File: config.mk
export PLATFORM = ihp-sg13g2
export DESIGN_NAME = movement_sequencer
export DESIGN_NICKNAME = d
export VERILOG_FILES = /design/src/rtl/movement_pkg.sv /design/src/rtl/sync_edge_detect.sv /design/src/rtl/movement_sequencer.sv
export SDC_FILE = /design/constraint.sdc
export NUM_CORES = 1
export LEC_CHECK = 0
export ABC_AREA = 1
export BUFFER_PORTS_ARGS = -buffer_cell sg13g2_buf_2
export CORE_AREA = 20 20 83 86
export CTS_BUF_LIST = sg13g2_buf_4 sg13g2_buf_8
export DETAILED_ROUTE_END_ITERATION = 10
export DIE_AREA = 0 0 103 106
export PLACE_DENSITY = 0.75
export SLEW_MARGIN = 20
export SYNTH_ARGS = -nofsm -noshare
export SYNTH_HDL_FRONTEND = slang
export SYNTH_HIERARCHICAL = 1
export SYNTH_SLANG_ARGS = --single-unit
File: constraint.sdc
create_clock -name clock -period 1.3 [get_ports clock]
set_clock_uncertainty 0.15 [all_clocks]
set_input_delay 0.195 -clock clock [delete_from_list [all_inputs] [get_ports clock]]
set_output_delay 0.195 -clock clock [all_outputs]
set_load 0.005 [all_outputs]
File: src/rtl/movement_pkg.sv
// Shared motor codes and state encoding for the movement sequencer.
package movement_pkg;

    localparam logic [1:0] MOTOR_OFF = 2'b00;
    localparam logic [1:0] MOTOR_FWD = 2'b01;
    localparam logic [1:0] MOTOR_REV = 2'b10;

    typedef enum logic [2:0] {
        ST_IDLE    = 3'd0,
        ST_FORWARD = 3'd1,
        ST_BRAKE   = 3'd2,
        ST_REVERSE = 3'd3,
        ST_TURN    = 3'd4
    } state_t;

endpackage

File: src/rtl/sync_edge_detect.sv
// Two-flop synchroniser for an asynchronous level, plus a rising-edge pulse
// taken from one extra history flop behind the synchronised level.
module sync_edge_detect (
    input  logic clock,
    input  logic reset,
    input  logic async_in,
    output logic level,
    output logic rise
);

    logic meta_q;
    logic sync_q;
    logic hist_q;

    always_ff @(posedge clock or negedge reset) begin
        if (!reset) begin
            meta_q <= 1'b0;
            sync_q <= 1'b0;
            hist_q <= 1'b0;
        end else begin
            meta_q <= async_in;
            sync_q <= meta_q;
            hist_q <= sync_q;
        end
    end

    assign level = sync_q;
    assign rise  = sync_q & ~hist_q;

endmodule

File: src/rtl/movement_sequencer.sv
// Obstacle-avoidance sequencer: forward / brake / reverse / turn phases timed
// in synchronised slow ticks, with a saturating count of obstacle hits.
module movement_sequencer
    import movement_pkg::*;
#(
    parameter int unsigned BRAKE_TICKS = 2,
    parameter int unsigned REV_TICKS   = 4,
    parameter int unsigned TURN_TICKS  = 3,
    parameter int unsigned CNT_W       = 4
) (
    input  logic       clock,
    input  logic       reset,
    input  logic       slow_tick,
    input  logic       obstacle,
    input  logic       start,
    input  logic       stop,
    output logic [1:0] motor_left,
    output logic [1:0] motor_right,
    output logic [2:0] state,
    output logic       busy,
    output logic [7:0] obstacle_count
);

    localparam logic [CNT_W-1:0] BRAKE_LAST = CNT_W'(BRAKE_TICKS - 1);
    localparam logic [CNT_W-1:0] REV_LAST   = CNT_W'(REV_TICKS - 1);
    localparam logic [CNT_W-1:0] TURN_LAST  = CNT_W'(TURN_TICKS - 1);

    state_t            state_q, state_d;
    logic [CNT_W-1:0]  cnt_q, cnt_d;
    logic              tick_pulse;
    logic              tick_level_unused;
    logic              obs_level;
    logic              obs_rise_unused;
    logic              count_inc;

    sync_edge_detect u_tick_sync (
        .clock    (clock),
        .reset    (reset),
        .async_in (slow_tick),
        .level    (tick_level_unused),
        .rise     (tick_pulse)
    );

    sync_edge_detect u_obs_sync (
        .clock    (clock),
        .reset    (reset),
        .async_in (obstacle),
        .level    (obs_level),
        .rise     (obs_rise_unused)
    );

    always_comb begin
        state_d = state_q;
        case (state_q)
            ST_IDLE:    if (start) state_d = ST_FORWARD;
            ST_FORWARD: if (obs_level) state_d = ST_BRAKE;
            ST_BRAKE:   if (tick_pulse && cnt_q == BRAKE_LAST) state_d = ST_REVERSE;
            ST_REVERSE: if (tick_pulse && cnt_q == REV_LAST) state_d = ST_TURN;
            ST_TURN:    if (tick_pulse && cnt_q == TURN_LAST) state_d = ST_FORWARD;
            default:    state_d = ST_IDLE;
        endcase
        if (stop) state_d = ST_IDLE;

        // Counter restarts on any state change so each phase sees a fresh count.
        cnt_d = cnt_q;
        if (stop || state_d != state_q) cnt_d = '0;
        else if (tick_pulse)            cnt_d = cnt_q + 1'b1;

        count_inc = (state_q == ST_FORWARD) && (state_d == ST_BRAKE);
    end

    always_ff @(posedge clock or negedge reset) begin
        if (!reset) begin
            state_q        <= ST_IDLE;
            cnt_q          <= '0;
            obstacle_count <= '0;
        end else begin
            state_q <= state_d;
            cnt_q   <= cnt_d;
            if (count_inc && obstacle_count != '1) obstacle_count <= obstacle_count + 8'd1;
        end
    end

    always_comb begin
        motor_left  = MOTOR_OFF;
        motor_right = MOTOR_OFF;
        case (state_q)
            ST_FORWARD: begin motor_left = MOTOR_FWD; motor_right = MOTOR_FWD; end
            ST_REVERSE: begin motor_left = MOTOR_REV; motor_right = MOTOR_REV; end
            ST_TURN:    begin motor_left = MOTOR_FWD; motor_right = MOTOR_REV; end
            default:    ;
        endcase
    end

    assign state = state_q;
    assign busy  = (state_q != ST_IDLE);

endmodule

==> flow_metrics.env, run 1 <==
export IMPL_status="completed"
export IMPL_crit_cells=8
export IMPL_powerDensity_nw_per_um2=612
export IMPL_crit_required_ns=1.22
export IMPL_via_per_inst=5.42
export IMPL_drv_slew=0
export IMPL_grt_max_degree=9
export IMPL_fin_total_pwr_mw=1.48
export IMPL_cts_buffer_depth=2
export IMPL_insertion_delay_ns=0.19
export IMPL_path_max_fanout=7
export IMPL_routed_wl_um=3280
export IMPL_r2r_end="obstacle_count[1]"
export IMPL_drive_gt1_share_pct=32.2
export IMPL_grt_overflow=0
export IMPL_dieWidth_um=103
export IMPL_nets=182
export IMPL_numCtsBuffers=5
export IMPL_path_cells="buf_1, nor3_2, inv_1, nand3_1, nand3_1, nor2b_2, nand2_1, nand2_1"
export IMPL_first_pass_iters=4
export IMPL_min_period_over_period_pct=94.0
export IMPL_start_util_pct=50.6
export IMPL_postLayoutCellArea_um2=2410
export IMPL_crit_slowest_cell="dfrbpq_2"
export IMPL_crit_type="reg2reg"
export IMPL_synth_warnings=5
export IMPL_antenna_found_initial=0
export IMPL_drt_iter0_drc=43
export IMPL_cts_tree="done"
export IMPL_core_area_um2=3770
export IMPL_die_area_um2=10900
export IMPL_clk_pin_slew_ns=0.04
export IMPL_final_hold_violation_count=0
export IMPL_crit_path_end_kind="flip-flop"
export IMPL_holdCritPathClass="reg2reg"
export IMPL_place_gp_congestion=0.507
export IMPL_n_antenna_cell=0
export IMPL_post_route_util_pct=63.9
export IMPL_grt_pass1_vias=908
export IMPL_worst_pin_slew_ns=0.214
export IMPL_max_cap_viol_count=0
export IMPL_numPortBuffers=21
export IMPL_area_delta_synth_final_pct=26.3
export IMPL_cp_endpoint="obstacle_count[1]"
export IMPL_place_inst=159
export IMPL_setup_violations=0
export IMPL_postSynthCellCount=127
export IMPL_place_area_um2=2180
export IMPL_pre_cts_ws_ns=0.0517
export IMPL_crit_arrival_ns=1.14
export IMPL_pin_count=22
export IMPL_layout_cells_non_filler=174
export IMPL_critical_path_top_delay_family="simple AND/OR/NAND/NOR gates"
export IMPL_startpoint="state[0]"
export IMPL_max_slew_margin_pct=91.5
export IMPL_layout_min_cycle_time_ns=1.22
export IMPL_core_rowCount=16
export IMPL_nFillCells=185
export IMPL_cts_sinks=20
export IMPL_rr_startpoint="state[0]"
export IMPL_reg2regPathDepth=8
export IMPL_vias=943
export IMPL_p_leak_nw=102
export IMPL_drv_fanout=0
export IMPL_max_stage_delay_ns=0.21
export IMPL_grtUsageTotal_pct=4.43
export IMPL_ff2ff_setup_slack_ns=0.08
export IMPL_route_detailed_drc=0
export IMPL_syn_area_um2=1910
export IMPL_routedWlPerCell_um=18.8
export IMPL_hpwl_um=2480
export IMPL_h_tree_depth=2
export IMPL_fin_ws_ns=0.0775
export IMPL_crit_buf_inv=2
export IMPL_fmax_mhz=818
export IMPL_die_y_um=106
export IMPL_grt_pass1_wl_um=5190
export IMPL_antenna_left=0
export IMPL_synth_nets=133
export IMPL_root_buffer="buf_4"
export IMPL_cp_start_kind="flip-flop"
export IMPL_vdd_drop_max_v=0.00914
export IMPL_synth_area_per_cell_um2=15.0
export IMPL_taps=0
## state kept, by name (all words and copies together) (netlist names)
signal              cells
u_tick_sync/level       1
u_obs_sync/level        1
obstacle_count          8
state                   3
cnt_q                   4
u_tick_sync/hist_q      1
u_obs_sync/meta_q       1
u_tick_sync/meta_q      1
## power breakdown
group | total [mW] | switching, mW | internal (mW)
Sequential | 0.938 | 0.0259 | 0.912
Combinational | 0.268 | 0.135 | 0.133
Clock | 0.269 | 0.128 | 0.141
Total | 1.48 | 0.289 | 1.19
## routing by layer
| metal | GRT usage (%) | routed length (um) |
|---|---|---|
| Metal3 | 7.70 | 1640 |
| Metal4 | 0 | 106 |
| Metal2 | 10.4 | 1530 |
| Metal5 | 0 | 0 |
## worst register-to-register path, delay by kind of cell (launching register included)
kind,cells,stage delay (ns)
flip-flops,1,0.21
AND/OR/NAND/NOR,6,0.58
buffers and inverters,2,0.17
## cell type report
class | count | area, um^2 | share of cell area [%]
Multi-Input combinational cell | 91 | 876 | 36.3
Timing Repair Buffer | 42 | 379 | 15.7
Sequential cell | 20 | 985 | 40.9
Clock buffer | 5 | 72.6 | 3.01
Inverter | 16 | 98.0 | 4.06
## stage by stage
| stage | hold slack, ns | setup TNS (ns) |
|---|---|---|
| after global routing | 0.0487 | -0.0821 |
| after floorplan | 0.0336 | 0 |
| after detailed placement | 0.0355 | 0 |
| after CTS | 0.0460 | 0 |
| final | 0.0445 | 0 |
| after global placement | 0.0363 | 0 |
## cells in the final DEF (no fill, tap or decap), drive strengths merged
cell type and n:
xor2 3, nand2b 6, nor3 10, inv 16, nand2 35, nor2 13
xnor2 6, buf 44, a21oi 1, nor2b 6, nand4 1, o21ai 2
dlygate4sd3 3, dfrbpq 20, nand3 8
## repair_timing
item	CTS	global route
hold buffers	3	0
hold endpoints to repair	3	0
resized for setup	0	16
setup buffers	0	8
endpoints found under the setup margin	0	13
## worst min-delay path by stage
stage	to	from	cells past startpoint
finish	u_obs_sync/level	u_obs_sync/meta_q	0
global route	u_tick_sync/level	u_tick_sync/meta_q	0
CTS	u_obs_sync/level	u_obs_sync/meta_q	0
detailed placement	u_obs_sync/level	u_obs_sync/meta_q	0
global placement	u_tick_sync/level	u_tick_sync/meta_q	0
floorplan	u_obs_sync/level	u_obs_sync/meta_q	0
Power figures use the tool's default switching activity.
==> run 2, diff against run 1 <==
- RECOVER_POWER: unset -> 50
==> run 2 against run 1 <==
Effect of this change:
- sequential share of layout area is 0.062 points higher
- non-clock buffer count did not move
- core utilization decreased by 0.096 points
- first-iteration DRC count stayed put
- power about the same
- global-route usage is the same
- routed wire length about the same
- hold slack about the same
- sequential power is essentially flat
- cell count is the same
- die area unchanged
- register-to-register slack barely moved
- largest power group unchanged
==> flow_metrics.env, run 2 (synthesis gave the netlist of run 1 again) <==
export IMPL_max_stage_delay_ns=0.21
export IMPL_routed_wl_um=3280
export IMPL_place_gp_congestion=0.507
export IMPL_antenna_left=0
export IMPL_worst_pin_slew_ns=0.215
export IMPL_hpwl_um=2480
export IMPL_first_pass_iters=4
export IMPL_regArea_um2=985
export IMPL_taps=0
export IMPL_powerDensity_nw_per_um2=613
export IMPL_cp_start_kind="flip-flop"
export IMPL_drv_slew=0
export IMPL_swShare_pct=19.6
export IMPL_via_per_inst=5.41
export IMPL_p_leak_nw=102
export IMPL_whs_ns=0.0445
export IMPL_crit_arrival_ns=1.14
export IMPL_insertion_delay_ns=0.19
export IMPL_n_antenna_cell=0
export IMPL_numCtsBuffers=5
export IMPL_multi_input_area_um2=876
export IMPL_fin_ws_ns=0.0783
export IMPL_nFillCells=185
export IMPL_crit_path_end_kind="flip-flop"
export IMPL_clk_pin_slew_ns=0.04
export IMPL_power_frac_comb_pct=18.1
export IMPL_routedWlPerCell_um=18.8
export IMPL_largest_reg_flops=8
export IMPL_dieWidth_um=103
export IMPL_fmax_mhz=819
export IMPL_status="completed"
export IMPL_path_cells="buf_1, nor3_2, inv_1, nand3_1, nand3_1, nor2b_2, nand2_1, nand2_1"
export IMPL_pre_cts_ws_ns=0.0517
export IMPL_antenna_found_initial=0
export IMPL_vias=942
export IMPL_crit_required_ns=1.22
export IMPL_core_rowCount=16
export IMPL_grt_max_degree=9
export IMPL_vdd_drop_max_v=0.00917
export IMPL_route_detailed_drc=0
export IMPL_layout_min_cycle_time_ns=1.22
export IMPL_power_internal_mw=1.19
export IMPL_drt_iter0_drc=43
export IMPL_min_period_over_period_pct=94.0
export IMPL_cts_buffer_depth=2
export IMPL_drv_fanout=0
export IMPL_drive_gt1_share_pct=31.0
export IMPL_cts_sinks=20
export IMPL_numPortBuffers=21
export IMPL_grtUsageTotal_pct=4.43
export IMPL_grt_overflow=0
export IMPL_max_slew_margin_pct=91.4
export IMPL_nets=182
export IMPL_crit_type="reg2reg"
export IMPL_setup_violations=0
export IMPL_pin_count=22
export IMPL_holdCritPathClass="reg2reg"
export IMPL_area_delta_synth_final_pct=26.1
export IMPL_cts_tree="done"
export IMPL_core_area_um2=3770
export IMPL_p_seq_share_pct=63.5
export IMPL_final_common_cell="nand2_1"
export IMPL_final_hold_violation_count=0
export IMPL_start_util_pct=50.6
export IMPL_p_sw_uw=290
export IMPL_crit_slowest_cell="dfrbpq_2"
export IMPL_grt_pass1_wl_um=5190
export IMPL_grt_pass1_vias=908
export IMPL_h_tree_depth=2
export IMPL_layout_common_cells="nand2_1, buf_2, buf_1"
export IMPL_die_area_um2=10900
export IMPL_die_y_um=106
export IMPL_largest_register="obstacle_count"
export IMPL_max_cap_viol_count=0
export IMPL_path_max_fanout=7
export IMPL_root_buffer="buf_4"
export IMPL_clock_power_share_pct=18.3
[run 2: cell types whose count changed in the layout (fill, tap and decap cells not counted)]
cell   previous run  this run
buf_1            16        18
buf_2            22        20
[run 2: path summary, 6_finish.rpt]
| path | slack, ns | startpoint | cells past startpoint | to |
|---|---|---|---|---|
| min in group asynchronous | 0.18 | reset | 1 | state[0] |
| min reg2reg | 0.04 | u_obs_sync/meta_q | 0 | u_obs_sync/level |
| max reg2reg | 0.08 | state[0] | 8 | obstacle_count[1] |
| min | 0.04 | u_obs_sync/meta_q | 0 | u_obs_sync/level |
| max | 0.08 | state[0] | 8 | obstacle_count[1] |
| max in group asynchronous | 0.54 | reset | 2 | u_tick_sync/level |
[run 2: timing repair]
action / 4_1_cts / 5_1_grt
resized for setup: 0 / 16
setup endpoints to repair: 0 / 13
setup buffers: 0 / 8
hold endpoints to repair: 3 / 0
hold buffers: 3 / 0
[run 2: area by class of cell]
class                           instances  area share (%)
Timing Repair Buffer                   42            15.6
Multi-Input combinational cell         91            36.4
Inverter                               16            4.07
Clock buffer                            5            3.01
Sequential cell                        20            40.9
[run 2: per-stage QoR]
| step | util, % | instances | power [mW] | area (um^2) | TNS [ns] |
|---|---|---|---|---|---|
| 2_1_floorplan | - | 127 | 1.08 | 1910 | 0 |
| 3_3_place_gp | 57.8 | 159 | 1.18 | 2180 | 0 |
| 3_5_place_dp | 57.8 | 159 | 1.19 | 2180 | 0 |
| 4_1_cts | 61.1 | 167 | 1.47 | 2300 | 0 |
| 5_1_grt | 63.8 | 174 | 1.55 | 2410 | -0.0821 |
| 6_report | 63.8 | 174 | 1.48 | 2410 | 0 |
[run 2: per-layer routing]
metal | track usage (%) | vias to the layer above | wire, um | share of wire (%)
Metal2 | 10.4 | 422 | 1590 | 48
Metal5 | 0 | - | 0 | 0
Metal1 | - | 505 | - | -
Metal3 | 7.70 | 15 | 1640 | 50
Metal4 | 0 | 0 | 55 | 1.7
[run 2: power by group through the flow]
stage | Clock [mW] | Combinational (mW) | Sequential [mW]
floorplan | 0 | 0.116 | 0.963
global placement | 0 | 0.239 | 0.946
detailed placement | 0 | 0.247 | 0.948
CTS | 0.279 | 0.253 | 0.939
global route | 0.307 | 0.300 | 0.943
finish | 0.270 | 0.268 | 0.938
[run 2: critical path, delay by kind of cell (launching register included)]
kind | cells | cell delay (ns)
buffers and inverters | 2 | 0.17
DFF | 1 | 0.21
and+or+nand+nor | 6 | 0.58
==> run 3, diff against run 2 <==
- CORE_AREA: 20 20 83 86 -> unset
- CORE_MARGIN: unset -> 20
- CORE_UTILIZATION: unset -> 51
- DIE_AREA: 0 0 103 106 -> unset
- PLACE_DENSITY: 0.75 -> 0.78
- clock period: 1.3 -> 1 ns (I/O delays scaled with it)
==> run 3 against run 2 <==
Effect of this change:
- the run now ends with negative setup slack unresolved
- largest power group unchanged
- critical endpoint is now cnt_q[3]
- critical path depth did not move
- power rose by 37%
- setup slack got worse by 0.32 ns
- routed wire length rose by 24%
- clock power rose by 39%
==> flow_metrics.env, run 3 (synthesis gave the netlist of run 1 again) <==
export IMPL_dieWidth_um=101
export IMPL_powerDensity_nw_per_um2=722
export IMPL_max_slew_margin_pct=91.2
export IMPL_routed_wl_um=4070
export IMPL_core_rowCount=15
export IMPL_routedWlPerCell_um=19.3
export IMPL_area_delta_synth_final_pct=46.5
export IMPL_n_antenna_cell=0
export IMPL_drt_iter0_drc=61
export IMPL_layout_common_cells="buf_1, buf_2, nand2_1"
export IMPL_h_tree_depth=2
export IMPL_crit_buf_inv=1
export IMPL_hpwl_um=3010
export IMPL_core_area_um2=3460
export IMPL_place_gp_congestion=0.547
export IMPL_dr_wl_metal4_um=101
export IMPL_place_area_um2=2430
export IMPL_max_stage_delay_ns=0.22
export IMPL_min_period_over_period_pct=124
export IMPL_violations="negative setup slack"
export IMPL_post_route_util_pct=80.9
export IMPL_fin_ws_ns=-0.244
export IMPL_pin_count=22
export IMPL_antenna_left=0
export IMPL_cp_start_kind="flip-flop"
export IMPL_cts_sinks=20
export IMPL_final_hold_violation_count=0
export IMPL_grt_pass1_wl_um=6380
export IMPL_cts_buffer_depth=2
export IMPL_critical_path_top_delay_family="simple AND/OR/NAND/NOR gates"
export IMPL_numCtsBuffers=5
export IMPL_postLayoutCellArea_um2=2800
export IMPL_max_cap_viol_count=0
export IMPL_taps=0
export IMPL_crit_required_ns=0.91
export IMPL_insertion_delay_ns=0.19
export IMPL_vias=1094
export IMPL_die_y_um=101
export IMPL_antenna_found_initial=0
export IMPL_crit_path_end_kind="flip-flop"
export IMPL_cts_tree="done"
export IMPL_path_cells="nand2_2, nor2_2, nor2b_2, buf_2, nor3_1, nor2_1, nand2_2, nor3_1"
export IMPL_drive_gt1_share_pct=36.5
export IMPL_clk_pin_slew_ns=0.04
export IMPL_vdd_drop_max_v=0.0112
export IMPL_crit_arrival_ns=1.16
export IMPL_nFillCells=137
export IMPL_final_common_cell="buf_1"
export IMPL_largest_reg_flops=8
export IMPL_wl_metal3_um=1710
export IMPL_wl_metal2_um=2260
export IMPL_largest_register="obstacle_count"
export IMPL_numPortBuffers=21
export IMPL_path_max_fanout=4
export IMPL_route_detailed_drc=0
export IMPL_layout_min_cycle_time_ns=1.24
export IMPL_drv_fanout=0
export IMPL_p_leak_nw=62.6
export IMPL_rsz0062_at_grt="yes"
export IMPL_status="finished, violations left"
export IMPL_crit_type="reg2reg"
export IMPL_fmax_mhz=804
export IMPL_nets=217
export IMPL_via_per_inst=5.18
export IMPL_grt_max_degree=9
export IMPL_setup_tns_ns=-3.30
export IMPL_setup_violations=19
export IMPL_grt_overflow=0
export IMPL_root_buffer="buf_4"
export IMPL_grt_pass1_vias=1074
export IMPL_start_util_pct=55.2
export IMPL_die_area_um2=10200
export IMPL_first_pass_iters=4
export IMPL_worst_pin_slew_ns=0.220
export IMPL_grtUsageTotal_pct=5.58
export IMPL_holdCritPathClass="in2reg"
export IMPL_crit_slowest_cell="dfrbpq_2"
export IMPL_drv_slew=0
-- run 3: changes by cell type in the layout (fill, tap and decap cells not counted), sizes merged --
cell         delta
buf            +36
inv             +2
dlygate4sd3     -1
-- run 3: worst paths after layout --
check	from	to	slack (ns)	depth (start not counted)
hold / removal	stop	state[1]	0.04	3
max in group asynchronous	reset	u_tick_sync/hist_q	0.30	2
hold reg to reg	u_obs_sync/meta_q	u_obs_sync/level	0.05	0
setup reg to reg	state[0]	cnt_q[3]	-0.24	8
setup / recovery	state[0]	cnt_q[3]	-0.24	8
min in group asynchronous	reset	obstacle_count[1]	0.11	1
-- run 3: through the flow --
stage                     cells  setup slack [ns]  hold WS (ns)  total power [mW]
after floorplan             127            -0.163        0.0322              1.40
after global placement      191            -0.207        0.0336              1.57
after detailed placement    191            -0.256        0.0398              1.59
after CTS                   206            -0.177        0.0413              1.98
after global routing        211            -0.320        0.0505              2.11
final                       211            -0.244        0.0444              2.02
-- run 3: per-layer routing --
| metal | vias to the layer above | track usage [%] | share of wire (%) |
|---|---|---|---|
| Metal1 | 583 | - | - |
| Metal2 | 488 | 14.5 | 55 |
| Metal3 | 23 | 8.62 | 42 |
| Metal4 | 0 | 0 | 2.5 |
| Metal5 | - | 0 | 0 |
-- run 3: layout make-up --
cell class                 instances  area, um^2  share of cell area, %
clock buffer                       5        72.6                   2.60
clock inverter                     2        10.9                  0.389
inverter                          16         107                   3.83
multi-input combinational         91         934                   33.4
sequential                        20         985                   35.2
timing repair buffer              77         686                   24.5
-- run 3: report_power, final --
part / total (mW) / switching (mW) / internal [mW]
Combinational: 0.432 / 0.219 / 0.213
Clock: 0.374 / 0.184 / 0.190
Sequential: 1.21 / 0.0281 / 1.18
-- run 3: worst register-to-register path, stage delays in order, from the launching register on --
cell and delay, ns:
dfrbpq_2 0.22, nand2_2 0.08, nor2_2 0.11, nor2b_2 0.15, buf_2 0.09, nor3_1 0.04
nor2_1 0.08, nand2_2 0.11, nor3_1 0.09
-- run 3: repair_timing --
item,in CTS,in global routing
setup buffers,7,8
setup endpoints to repair,18,20
hold buffers,2,0
endpoints found under the hold margin,2,0
pin swaps,6,9
resized for setup,15,19
